File: config.mk
export PLATFORM = ihp-sg13g2
export DESIGN_NAME = bus_timer
export DESIGN_NICKNAME = d
export VERILOG_FILES = /design/src/rtl/bus_pkg.sv /design/src/rtl/timer_prescaler.sv /design/src/rtl/bus_timer.sv
export SDC_FILE = /design/constraint.sdc
export NUM_CORES = 1
export LEC_CHECK = 0
export ABC_AREA = 1
export BUFFER_PORTS_ARGS = -buffer_cell sg13g2_buf_2
export CAP_MARGIN = 10
export CORE_ASPECT_RATIO = 0.6
export CORE_MARGIN = 35
export CORE_UTILIZATION = 50
export DETAILED_ROUTE_END_ITERATION = 6
export GPL_TIMING_DRIVEN = 0
export PLACE_DENSITY = 0.79
export SYNTH_ARGS = -nofsm -noshare
export SYNTH_HDL_FRONTEND = slang
export SYNTH_SLANG_ARGS = --single-unit
File: constraint.sdc
create_clock -name clk -period 5.7 [get_ports clk]
set_input_delay 0.285 -clock clk [delete_from_list [all_inputs] [get_ports clk]]
set_output_delay 0.285 -clock clk [all_outputs]
set_load 0.02 [all_outputs]
File: src/rtl/bus_pkg.sv
// Shared CPU data-bus definitions: store-width codes, timer register map and
// the byte-lane decoder used by every bus responder.
package bus_pkg;

    typedef enum logic [2:0] {
        F3_BYTE = 3'b000,
        F3_HALF = 3'b001,
        F3_WORD = 3'b010
    } store_width_e;

    // Timer registers by word index (byte offset >> 2)
    typedef enum logic [2:0] {
        REG_CTRL   = 3'd0,
        REG_PSC    = 3'd1,
        REG_ARR    = 3'd2,
        REG_CNT    = 3'd3,
        REG_STATUS = 3'd4
    } timer_reg_e;

    localparam int unsigned CTRL_EN      = 0;
    localparam int unsigned CTRL_AUTO    = 1;
    localparam int unsigned CTRL_IRQ_EN  = 2;
    localparam int unsigned CTRL_CLR     = 3;
    localparam int unsigned STATUS_MATCH = 0;

    // Misaligned or unknown store widths yield an empty mask, i.e. no write.
    function automatic logic [3:0] byte_en(input logic [2:0] func3, input logic [1:0] lane);
        case (func3)
            F3_BYTE: return 4'b0001 << lane;
            F3_HALF: return lane[0] ? 4'b0000 : (lane[1] ? 4'b1100 : 4'b0011);
            F3_WORD: return (lane == 2'b00) ? 4'b1111 : 4'b0000;
            default: return 4'b0000;
        endcase
    endfunction

endpackage

File: src/rtl/timer_prescaler.sv
// Prescaler for bus_timer: emits a one-cycle tick every psc+1 enabled cycles.
module timer_prescaler #(
    parameter int PSC_W = 16
) (
    input  logic             clk,
    input  logic             reset,
    input  logic             en,
    input  logic             clr,
    input  logic [PSC_W-1:0] psc,
    output logic             tick
);

    logic [PSC_W-1:0] psc_cnt;

    // A clear restarts the period, so the tick in that cycle is dropped.
    assign tick = en && !clr && (psc_cnt == psc);

    always_ff @(posedge clk or negedge reset) begin
        if (!reset) begin
            psc_cnt <= '0;
        end else if (clr) begin
            psc_cnt <= '0;
        end else if (en) begin
            psc_cnt <= (psc_cnt == psc) ? '0 : psc_cnt + PSC_W'(1);
        end
    end

endmodule

File: src/rtl/bus_timer.sv
// Memory-mapped 32-bit timer on the CPU data bus: prescaled up-counter with
// compare/reload, one-shot or auto-reload, sticky MATCH and level irq.
module bus_timer
    import bus_pkg::*;
#(
    parameter int PSC_W = 16
) (
    input  logic        clk,
    input  logic        reset,
    input  logic        sel,
    input  logic        we,
    input  logic [31:0] addr,
    input  logic [31:0] wData,
    input  logic [2:0]  func3,
    output logic [31:0] rData,
    output logic        irq
);

    logic             en, auto_rl, irq_en, match;
    logic [PSC_W-1:0] psc;
    logic [31:0]      arr, cnt;

    logic [3:0]  be;
    logic [31:0] wmask, arr_new, cnt_new;
    logic [2:0]  widx;
    logic        wr_ctrl_lo, wr_psc, wr_arr, wr_cnt, w1c_match;
    logic        clr, tick, hw_tick, hit;
    logic        addr_unused;

    assign addr_unused = ^addr[31:5];

    always_comb begin
        be    = (sel && we) ? byte_en(func3, addr[1:0]) : 4'b0000;
        wmask = '0;
        for (int unsigned i = 0; i < 4; i++) begin
            wmask[8*i +: 8] = {8{be[i]}};
        end
        widx       = addr[4:2];
        wr_ctrl_lo = be[0] && (widx == REG_CTRL);
        wr_psc     = (be != 4'b0000) && (widx == REG_PSC);
        wr_arr     = (be != 4'b0000) && (widx == REG_ARR);
        wr_cnt     = (be != 4'b0000) && (widx == REG_CNT);
        w1c_match  = be[0] && (widx == REG_STATUS) && wData[STATUS_MATCH];
        clr        = wr_ctrl_lo && wData[CTRL_CLR];
        arr_new    = (arr & ~wmask) | (wData & wmask);
        cnt_new    = (cnt & ~wmask) | (wData & wmask);
        // A bus write to CNT or a clear swallows the tick entirely.
        hw_tick    = tick && !clr && !wr_cnt;
        hit        = hw_tick && (cnt == arr);
    end

    timer_prescaler #(
        .PSC_W(PSC_W)
    ) u_prescaler (
        .clk  (clk),
        .reset(reset),
        .en   (en),
        .clr  (clr || wr_psc),
        .psc  (psc),
        .tick (tick)
    );

    always_ff @(posedge clk or negedge reset) begin
        if (!reset) begin
            en      <= 1'b0;
            auto_rl <= 1'b0;
            irq_en  <= 1'b0;
            match   <= 1'b0;
            psc     <= '0;
            arr     <= '0;
            cnt     <= '0;
        end else begin
            if (hit && !auto_rl) begin
                en <= 1'b0;
            end
            if (wr_ctrl_lo) begin
                en      <= wData[CTRL_EN];
                auto_rl <= wData[CTRL_AUTO];
                irq_en  <= wData[CTRL_IRQ_EN];
            end
            if (wr_psc) begin
                psc <= PSC_W'((32'(psc) & ~wmask) | (wData & wmask));
            end
            if (wr_arr) begin
                arr <= arr_new;
            end
            if (clr) begin
                cnt <= '0;
            end else if (wr_cnt) begin
                cnt <= cnt_new;
            end else if (hw_tick) begin
                cnt <= hit ? '0 : cnt + 32'd1;
            end
            if (w1c_match) begin
                match <= 1'b0;
            end
            if (hit) begin
                match <= 1'b1;
            end
        end
    end

    always_comb begin
        rData = '0;
        case (widx)
            REG_CTRL:   rData = {29'b0, irq_en, auto_rl, en};
            REG_PSC:    rData = 32'(psc);
            REG_ARR:    rData = arr;
            REG_CNT:    rData = cnt;
            REG_STATUS: rData = {31'b0, match};
            default:    rData = '0;
        endcase
    end

    assign irq = match && irq_en;

endmodule

==> results of run 1 <==
per-stage QoR:
step	setup WS (ns)	hold WS [ns]
4_1_cts	2.39	0.151
5_1_grt	1.97	0.122
3_5_place_dp	2.39	0.298
3_3_place_gp	2.54	0.296
2_1_floorplan	3.16	0.279
6_report	2.23	0.165
layout make-up:
class                           count  share of cell area
Buffer                             43              0.0316
Timing Repair Buffer              126              0.0786
Sequential cell                   100               0.366
Clock inverter                     12             0.00488
Clock buffer                       17              0.0560
Multi-Input combinational cell    614               0.422
Inverter                          100              0.0408
metal layers:
layer | vias up | routed length, µm | track usage
Metal4 | 9 | 988 | 0.000252
Metal5 | - | 156 | 0.00118
Metal1 | 3196 | - | -
Metal3 | 206 | 16700 | 0.164
Metal2 | 2885 | 12700 | 0.151
sequential cells by signal, indices dropped and copies added (netlist names):
signal	flops
psc	16
arr	32
irq_en	1
match	1
cnt	32
u_prescaler.psc_cnt	16
auto_rl	1
en	1
worst max-delay path by stage:
stage	startpoint	slack (ns)	to	cells after the start
2_1_floorplan	cnt[0]$_DFFE_PN0P_	3.16	cnt[30]$_DFFE_PN0P_	19
3_3_place_gp	cnt[2]$_DFFE_PN0P_	2.54	cnt[28]$_DFFE_PN0P_	16
3_5_place_dp	func3[1]	2.39	cnt[25]$_DFFE_PN0P_	23
4_1_cts	cnt[2]$_DFFE_PN0P_	2.39	cnt[28]$_DFFE_PN0P_	16
5_1_grt	cnt[2]$_DFFE_PN0P_	1.97	cnt[28]$_DFFE_PN0P_	16
6_report	cnt[2]$_DFFE_PN0P_	2.23	cnt[28]$_DFFE_PN0P_	16
worst max-delay path, cell delays in order, from the launching register on:
cell and delay [ns]:
dfrbpq_1 0.25, inv_1 0.12, nor3_2 0.19, nand4_1 0.28, nor3_2 0.23, nand4_1 0.27, nor3_2 0.16, nand4_1 0.26
nor3_2 0.27, nand4_1 0.29, nor3_2 0.18, nand4_1 0.38, inv_2 0.12, a21oi_1 0.09, o21ai_1 0.12, nand2_1 0.08
o21ai_1 0.04
cell families (layout without fill, tap and decap cells):
family,after synthesis,count (layout)
AOI/OAI and AO/OA,193,193
xor gates and xnor gates,53,53
buffers and inverters,143,298
DFF,100,100
muxes,8,8
and+or+nand+nor,360,360
Yosys cell counts:
master	instances
nor3_2	6
nand3_1	40
dfrbpq_1	100
a21o_1	6
nand2b_1	2
a21oi_1	40
nand2_2	2
nand4_1	14
and3_1	1
buf_1	30
a221oi_1	2
inv_1	99
nor2b_1	9
a22oi_1	20
nand2_1	192
nor4_1	6
buf_4	4
mux2_1	8
xor2_1	18
nor2_1	60
buf_2	6
o21ai_1	125
nand3b_1	5
buf_16	1
buf_8	2
xnor2_1	35
inv_2	1
nor3_1	23
power by group through the flow:
stage	clock, mW	combinational [mW]	sequential (mW)
floorplan	0	0.174	1.08
finish	0.651	0.261	1.09
global route	0.679	0.286	1.09
CTS	0.652	0.258	1.08
detailed placement	0	0.254	1.09
global placement	0	0.240	1.09
==> impl_metrics.tcl, run 1 <==
set metrics [dict create \
    peakVddDrop_mv 4.82 \
    cts_setup_buffers 0 \
    io_buffers 76 \
    clkSinkCount 100 \
    wl_per_cell_um 30.3 \
    leakage_nw 623 \
    multiInputGateArea_mm2 0.00565 \
    core-area_mm2 0.0222 \
    worstPathMaxFanout 5 \
    fp-row-count 30 \
    synth.largest_area_cell "dfrbpq_1" \
    cp-end-kind "register" \
    dpl_cell_area_mm2 0.0126 \
    yosys.area.top_type_share 0.425 \
    p_sw_uw 416 \
    critical_path_class "reg -> reg" \
    finClkSkew_ns 0.0176 \
    initial_core_util 0.519 \
    finalWeightedCongestion 0.532 \
    pwr-share-seq 0.544 \
    hold_path_depth 3 \
    antenna_found_initial 0 \
    p_int_mw 1.58 \
    cts_resized 0 \
    synth_comb_area_leader "simple AND/OR/NAND/NOR gates" \
    yosys.cell_types.count 28 \
    insertion_delay_ns 0.31 \
    clk_pin_slew_ns 0.03 \
    synth_area_leaders "dfrbpq_1, nand2_1, o21ai_1, inv_1, xnor2_1" \
    dp.cells 983 \
    die-area_mm2 0.0499 \
    fin_crit_sh 0.608 \
    dr.pass1.iters 4 \
    ys_seq_area_frac 0.425 \
    fillerInstances 1207 \
    drive_above_1_share 0.114 \
    rsz0062_at_grt "no" \
    yosys.area_share.xor_xnor 0.0668 \
    final_cell_mix "nand2_1, o21ai_1, inv_1" \
    syn_avg_cell_area_um2 13.4 \
    grt_overflow_total 0 \
    max-cap-violations 0 \
    slew_violations 0 \
    reg2reg_setup_slack_ns 2.23 \
    cts_buffers 17 \
    combPwrFrac 0.131 \
    p_clk_frac 0.326 \
    syn_area_mm2 0.0115 \
    r2r-end "cnt[28]$_DFFE_PN0P_" \
    hpwl_um 24700 \
    hold_buffers 0 \
    grt_max_degree 17 \
    wirelength_um 30600 \
    switching_share 0.208 \
    syn_to_final_growth_pct 16.2 \
    vias 6296 \
    cts_root_buffer "buf_8" \
    ys_ff_latch 100 \
    synth-compound-area-share 0.158 \
    drc_errors 0 \
    nets 1073 \
    diodes 0 \
    timing.final.setup_violations 0 \
    max_freq_ghz 0.288 \
    synthCells 857 \
    post_drt_via_cell_ratio 6.22 \
    reg2regPathDepth 16 \
    drv_fanout 1 \
    cts_buffer_depth 2 \
    finalPower_mw 2.00 \
    hold_start "wData[30]" \
    ant_nets 0 \
    grt_usage 0.0797 \
    cts_tree "built" \
    register_area_mm2 0.00490 \
    synthSimpleGateAreaFrac 0.253 \
    worstMarginPinSlew_ns 0.670 \
    min_path_type "in -> reg" \
    critPathLaunchType "register" \
    power.density_mw_per_mm2 149 \
    grt_pass1_wl_um 45500 \
    whs_endpoint "arr[30]$_DFFE_PN0P_" \
    synthMuxAreaShare 0.0126 \
    fin_cells 1012 \
    htreeDepth 4 \
    worst_ep_arrival_time_ns 3.63 \
    fin_crit_ns 3.47 \
    num_tap_cells 0 \
    fin_setup_tns_ns 0 \
    drt_iter0_drc 373 \
    die_h_um 188 \
    final_area_mm2 0.0134 \
    reg2reg_from "cnt[2]$_DFFE_PN0P_" \
    status "finished, violations left" \
    synth.net_count 928 \
    slew_headroom 0.733 \
    critical_path_required_ns 5.86 \
    layout_commonest_cell "nand2_1" \
    die_w_um 266 \
    ys_warn_count 1 \
    violations "fanout limit" \
    grt_pass1_vias 6495 \
    finalHoldViolCount 0 \
    io_pins 104 \
    fin_util 0.603 \
]
Note: power is estimated with default switching activity, not from simulation.
==> inputs of run 2 (changes only) <==
- ABC_AREA: 1 -> 0
- clock period: 5.7 -> 3.3 ns (I/O delays scaled with it)
==> run 2 against run 1 <==
The run still ends with fanout limit unresolved. Area after synthesis increased by 6.6%. Final cell count decreased by 8.7%. Critical path depth decreased by 4. Largest power group unchanged. Sequential power increased by 69%. Worst setup slack got worse by 1.3 ns. Combinational power increased by 64%. Critical path type unchanged. Wire length increased by 6.5%. Clock skew decreased by 0.012 ns.
==> impl_metrics.tcl, run 2 <==
set metrics [dict create \
    status "finished, violations left" \
    violations "fanout limit" \
    finalWeightedCongestion 0.526 \
    fin_crit_ns 2.39 \
    critical_path_required_ns 3.48 \
    endpoint "cnt[16]$_DFFE_PN0P_" \
    wl_metal3_um 17400 \
    drc_errors 0 \
    grt_pass1_wl_um 47200 \
    synthMuxAreaShare 0.114 \
    critPathLaunchType "register" \
    ant_nets 0 \
    wl_metal2_um 13200 \
    synth_area_leaders "dfrbpq_1, mux2_1, xnor2_1, a22oi_1, o21ai_1" \
    insertion_delay_ns 0.30 \
    max-cap-violations 0 \
    wl_per_cell_um 35.3 \
    hold_buffers 0 \
    grt_max_degree 17 \
    cts_root_buffer "buf_8" \
    cts_buffer_depth 2 \
    cts_buffers 17 \
    dr.pass1.iters 5 \
    final_area_mm2 0.0141 \
    drt_iter0_drc 374 \
    die_w_um 272 \
    synth.largest_area_cell "dfrbpq_1" \
    worstPathMaxFanout 8 \
    r2r-end "cnt[16]$_DFFE_PN0P_" \
    fp-row-count 31 \
    min_path_type "in -> reg" \
    synthSimpleGateAreaFrac 0.194 \
    nets 985 \
    vias 6261 \
    syn_area_mm2 0.0123 \
    cts_setup_buffers 0 \
    post_drt_via_cell_ratio 6.78 \
    reg2reg_from "u_prescaler.psc_cnt[10]$_DFFE_PN0P_" \
    ys_ff_latch 100 \
    wirelength_um 32600 \
    yosys.cell_types.count 34 \
    ys_warn_count 1 \
    fin_setup_tns_ns 0 \
    timing.final.setup_violations 0 \
    die-area_mm2 0.0521 \
    whs_ns 0.0584 \
    worst_ep_arrival_time_ns 2.57 \
    htreeDepth 4 \
    cts_resized 0 \
    largestRegisters "arr x32, cnt x32" \
    clk_pin_slew_ns 0.03 \
    grt_pass1_vias 6393 \
    yosys.area.top_type_share 0.399 \
    slew_violations 0 \
    grt_usage 0.0808 \
    io_buffers 70 \
    core-area_mm2 0.0237 \
    metal4WireLength_um 1650 \
    slew_headroom 0.820 \
    synth-compound-area-share 0.131 \
    initial_core_util 0.518 \
    cts_tree "built" \
    yosys.area_share.xor_xnor 0.0757 \
    hpwl_um 26400 \
    io_pins 104 \
    syn_avg_cell_area_um2 15.8 \
    crit_start "u_prescaler.psc_cnt[10]$_DFFE_PN0P_" \
    die_h_um 191 \
    max_freq_ghz 0.419 \
    synthFlopType "dfrbpq_1" \
    rsz0062_at_grt "no" \
    ys_seq_area_frac 0.399 \
    fin_crit_sh 0.723 \
    reg2regPathDepth 12 \
    worstMarginPinSlew_ns 0.452 \
    finClkSkew_ns 0.00546 \
    worst_slack_ns 0.914 \
    peakVddDrop_mv 5.65 \
    leakage_nw 689 \
    drv_fanout 1 \
    critical_path_class "reg -> reg" \
    syn_to_final_growth_pct 14.5 \
    grt_overflow_total 0 \
    synth.most_common_cell "dfrbpq_1" \
    finalHoldViolCount 0 \
    num_tap_cells 0 \
    cp-end-kind "register" \
    synthCells 779 \
    synth.net_count 850 \
    drive_above_1_share 0.156 \
    synth_comb_area_leader "simple AND/OR/NAND/NOR gates" \
    post-place-ws_ns 0.816 \
    fin_util 0.594 \
    power.density_mw_per_mm2 241 \
    antenna_found_initial 0 \
    diodes 0 \
    synth_commonest_cells "dfrbpq_1, mux2_1, o21ai_1" \
    reg2reg_setup_slack_ns 0.91 \
    final_cell_mix "buf_2, dfrbpq_1, buf_1" \
    dpl_cell_area_mm2 0.0132 \
    clkSinkCount 100 \
]
## run 2: cell types whose count changed after synthesis, sizes merged, moves of 21 or more
cell	previous run	this run
buf	43	88
nand3	40	19
inv	100	33
nand2	194	53
mux2	8	77
and2	0	26
xnor2	35	56
a22oi	20	56
o21ai	125	62
## run 2: worst min path at each step
stage | start | end | slack, ns | cells after the start
after global routing | wData[17] | arr[17]$_DFFE_PN0P_ | 0.04 | 2
after CTS | wData[22] | arr[22]$_DFFE_PN0P_ | 0.04 | 2
after detailed placement | auto_rl$_DFFE_PN0P_ | auto_rl$_DFFE_PN0P_ | 0.32 | 2
final | wData[1] | auto_rl$_DFFE_PN0P_ | 0.06 | 3
after floorplan | reset | arr[0]$_DFFE_PN0P_ | 0.26 | 0
after global placement | auto_rl$_DFFE_PN0P_ | auto_rl$_DFFE_PN0P_ | 0.32 | 2
## run 2: cell type report
class	count	area, µm²
Clock inverter	12	65.3
Inverter	33	180
Fill cell	1252	9630
Multi-Input combinational cell	558	6310
Timing Repair Buffer	116	969
Sequential cell	100	4900
Buffer	88	880
Clock buffer	17	749
## run 2: power breakdown
group,switching [mW],total (mW),internal [mW]
Clock,0.381,1.12,0.737
Combinational,0.231,0.427,0.196
Sequential,0.0643,1.84,1.77
## run 2: cell families (layout without fill, tap and decap cells)
group | Yosys count | after routing
AO/OA/AOI/OAI | 158 | 158
flip-flops | 100 | 100
XOR/XNOR | 64 | 64
multiplexers | 77 | 77
buffers and inverters | 121 | 266
AND/OR/NAND/NOR | 259 | 259
## run 2: worst max-delay path, cell delays in order (launching register included)
cell      delay [ns]
dfrbpq_1        0.22
xnor2_1         0.12
nand4_1         0.23
nor4_2          0.40
and3_1          0.27
nand2b_1        0.10
buf_4           0.11
buf_1           0.21
nand2_1         0.12
buf_4           0.11
buf_1           0.18
a21oi_1         0.11
a21o_1          0.10
## run 2: metrics by stage
stage / instances / total power, mW
after global placement: 849 / 2.24
final: 924 / 3.38
after detailed placement: 895 / 2.27
after CTS: 924 / 3.38
after global routing: 924 / 3.47
after floorplan: 779 / 2.11
## run 2: layer usage
layer   global-route usage  part of all wire  vias up
Metal3               0.160              0.53      291
Metal4             0.00230             0.050       20
Metal5             0.00238             0.012        -
Metal1                   -                 -     3073
Metal2               0.158              0.41     2877
==> inputs of run 3 (changes only) <==
- ABC_AREA: 0 -> 1
- PLACE_DENSITY: 0.79 -> 0.82
- clock period: 3.3 -> 2 ns (I/O delays scaled with it)
==> run 3 against run 2 <==
The flow finishes with violations (fanout limit, setup timing). Utilization rose by 7.5 points. Non-clock buffer count rose by 53. Die area fell by 4.3%. Power rose by 72%. Final area rose by 5.7%. Via count rose by 14%. Combinational power rose by 88%. Worst setup slack got worse by 1.6 ns. Wire length rose by 5.7%. Global-route usage rose by 0.28 points. Largest cell class unchanged.
==> impl_metrics.tcl, run 3 (same netlist as run 1, synthesis figures left out) <==
set metrics [dict create \
    cts_buffer_depth 2 \
    max-cap-violations 0 \
    layout_commonest_cell "nand2_1" \
    insertion_delay_ns 0.31 \
    largestRegisters "arr x32, cnt x32" \
    clk_pin_slew_ns 0.03 \
    drive_above_1_share 0.193 \
    grt_pass1_wl_um 48000 \
    finalHoldViolCount 0 \
    cts_buffers 17 \
    ant_nets 0 \
    die_w_um 266 \
    post-place-ws_ns -1.26 \
    crit_top_cell "nor3_2" \
    critical_path_required_ns 2.20 \
    htreeDepth 4 \
    cp-end-kind "register" \
    grt_pass1_vias 6736 \
    post_drt_via_cell_ratio 6.49 \
    clkSinkCount 100 \
    critical_path_class "reg -> reg" \
    num_tap_cells 0 \
    worst_slack_ns -0.700 \
    grt_overflow_total 0 \
    timing.final.setup_violations 34 \
    power.density_mw_per_mm2 391 \
    drv_fanout 1 \
    wl_metal2_um 14300 \
    grt_usage 0.0837 \
    core-area_mm2 0.0222 \
    cp_slowest_stage_delay_ns 0.21 \
    fin_crit_ns 2.70 \
    cp_cell_sequence "inv_4 > nor3_2 > nand4_1 > nor3_2 > nand4_1 > nor3_2 > nand4_1 > nor3_2 > buf_8 > nand4_1 > nor3_2 > nand3_1 > nor3_2 > nand2_2 > nand2_2 > nand3_1 > nand2_1 > nand2_2 > nand2_2" \
    die_h_um 188 \
    cts_root_buffer "buf_8" \
    fp-row-count 30 \
    peakVddDrop_mv 18.7 \
    leakage_nw 568 \
    fin_crit_sh 1.35 \
    io_buffers 76 \
    grt_max_degree 17 \
    drc_errors 0 \
    die-area_mm2 0.0499 \
    antenna_found_initial 0 \
    wirelength_um 34500 \
    finClkSkew_ns 0.0120 \
    worst_ep_arrival_time_ns 2.89 \
    diodes 0 \
    nets 1161 \
    slew_headroom 0.837 \
    min_path_type "in -> reg" \
    hpwl_um 24700 \
    syn_to_final_growth_pct 29.0 \
    wl_metal3_um 17500 \
    wl_per_cell_um 31.3 \
    status "finished, violations left" \
    slowest_stage "dfrbpq_2" \
    dr.pass1.iters 5 \
    vias 7157 \
    final_cell_mix "nand2_1, o21ai_1, buf_1" \
    initial_core_util 0.519 \
    rsz0062_at_grt "yes" \
    finalWeightedCongestion 0.528 \
    slew_violations 0 \
    critPathLaunchType "register" \
    cts_tree "built" \
    drt_iter0_drc 560 \
    violations "fanout limit, setup timing" \
    max_freq_ghz 0.370 \
    worstPathMaxFanout 4 \
    metal4WireLength_um 2420 \
    worstMarginPinSlew_ns 0.409 \
    finalPower_mw 5.80 \
    io_pins 104 \
]
## run 3: cell count changes in the layout (fill, tap and decap cells not counted), sizes merged, moves of 10 or more
cell / delta
nand3: +21
inv: +67
a21oi: +14
and2: -26
buf: +37
a22oi: -36
nand2: +141
dlygate4sd3: +19
mux2: -69
xnor2: -21
o21ai: +63
xor2: +10
## run 3: metal layers
metal | vias to the layer above | track usage | part of all wire
Metal1 | 3374 | - | -
Metal2 | 3310 | 0.169 | 0.42
Metal3 | 449 | 0.164 | 0.51
Metal4 | 24 | 0.00176 | 0.070
Metal5 | - | 0 | 0.0058
## run 3: power breakdown
| part | switching, mW | total [mW] | internal (mW) |
|---|---|---|---|
| Sequential | 0.125 | 3.10 | 2.98 |
| Combinational | 0.471 | 0.804 | 0.333 |
| Clock | 0.663 | 1.90 | 1.23 |
## run 3: critical path, delay by kind of cell, from the launching register on
family	cells	cell delay, ns
simple gates	17	2.22
flops	1	0.21
buf+inv	2	0.15
## run 3: final timing paths
| path | to | slack (ns) | start | cells after the start |
|---|---|---|---|---|
| max in group asynchronous | u_prescaler.psc_cnt[7]$_DFFE_PN0P_ | 1.10 | reset | 5 |
| worst min register to register | cnt[3]$_DFFE_PN0P_ | 0.31 | cnt[3]$_DFFE_PN0P_ | 2 |
| worst min-delay path | arr[5]$_DFFE_PN0P_ | 0.02 | wData[5] | 3 |
| worst max register to register | cnt[31]$_DFFE_PN0P_ | -0.70 | cnt[2]$_DFFE_PN0P_ | 19 |
| worst max-delay path | cnt[31]$_DFFE_PN0P_ | -0.70 | cnt[2]$_DFFE_PN0P_ | 19 |
| min in group asynchronous | u_prescaler.psc_cnt[13]$_DFFE_PN0P_ | 0.30 | reset | 3 |
## run 3: metrics by stage
| stage | setup TNS, ns | util | cells | hold WS (ns) | area, µm² |
|---|---|---|---|---|---|
| after floorplan | -3.93 | - | 857 | 0.197 | 11500 |
| after global placement | -31.06 | 0.550 | 933 | 0.293 | 12200 |
| after detailed placement | -42.03 | 0.566 | 983 | 0.296 | 12600 |
| after CTS | -8.01 | 0.642 | 1077 | 0.0000344 | 14300 |
| after global routing | -11.62 | 0.669 | 1103 | 0.0179 | 14900 |
| final | -11.68 | 0.669 | 1103 | 0.0183 | 14900 |
## run 3: layout make-up
type,count,area [µm²]
fillers,1056,7350
inverters,100,584
plain buffers,39,357
flip-flops and latches,100,4920
clock buffers,20,771
repair buffers,218,2270
multi-input cells,614,5890
clock inverters,12,65.3
## run 3: timing repair
action / CTS / global route
pin swaps: 25 / 44
hold buffers: 18 / 1
resized for setup: 52 / 80
endpoints found under the hold margin: 19 / 1
endpoints found under the setup margin: 49 / 44
setup buffers: 51 / 41
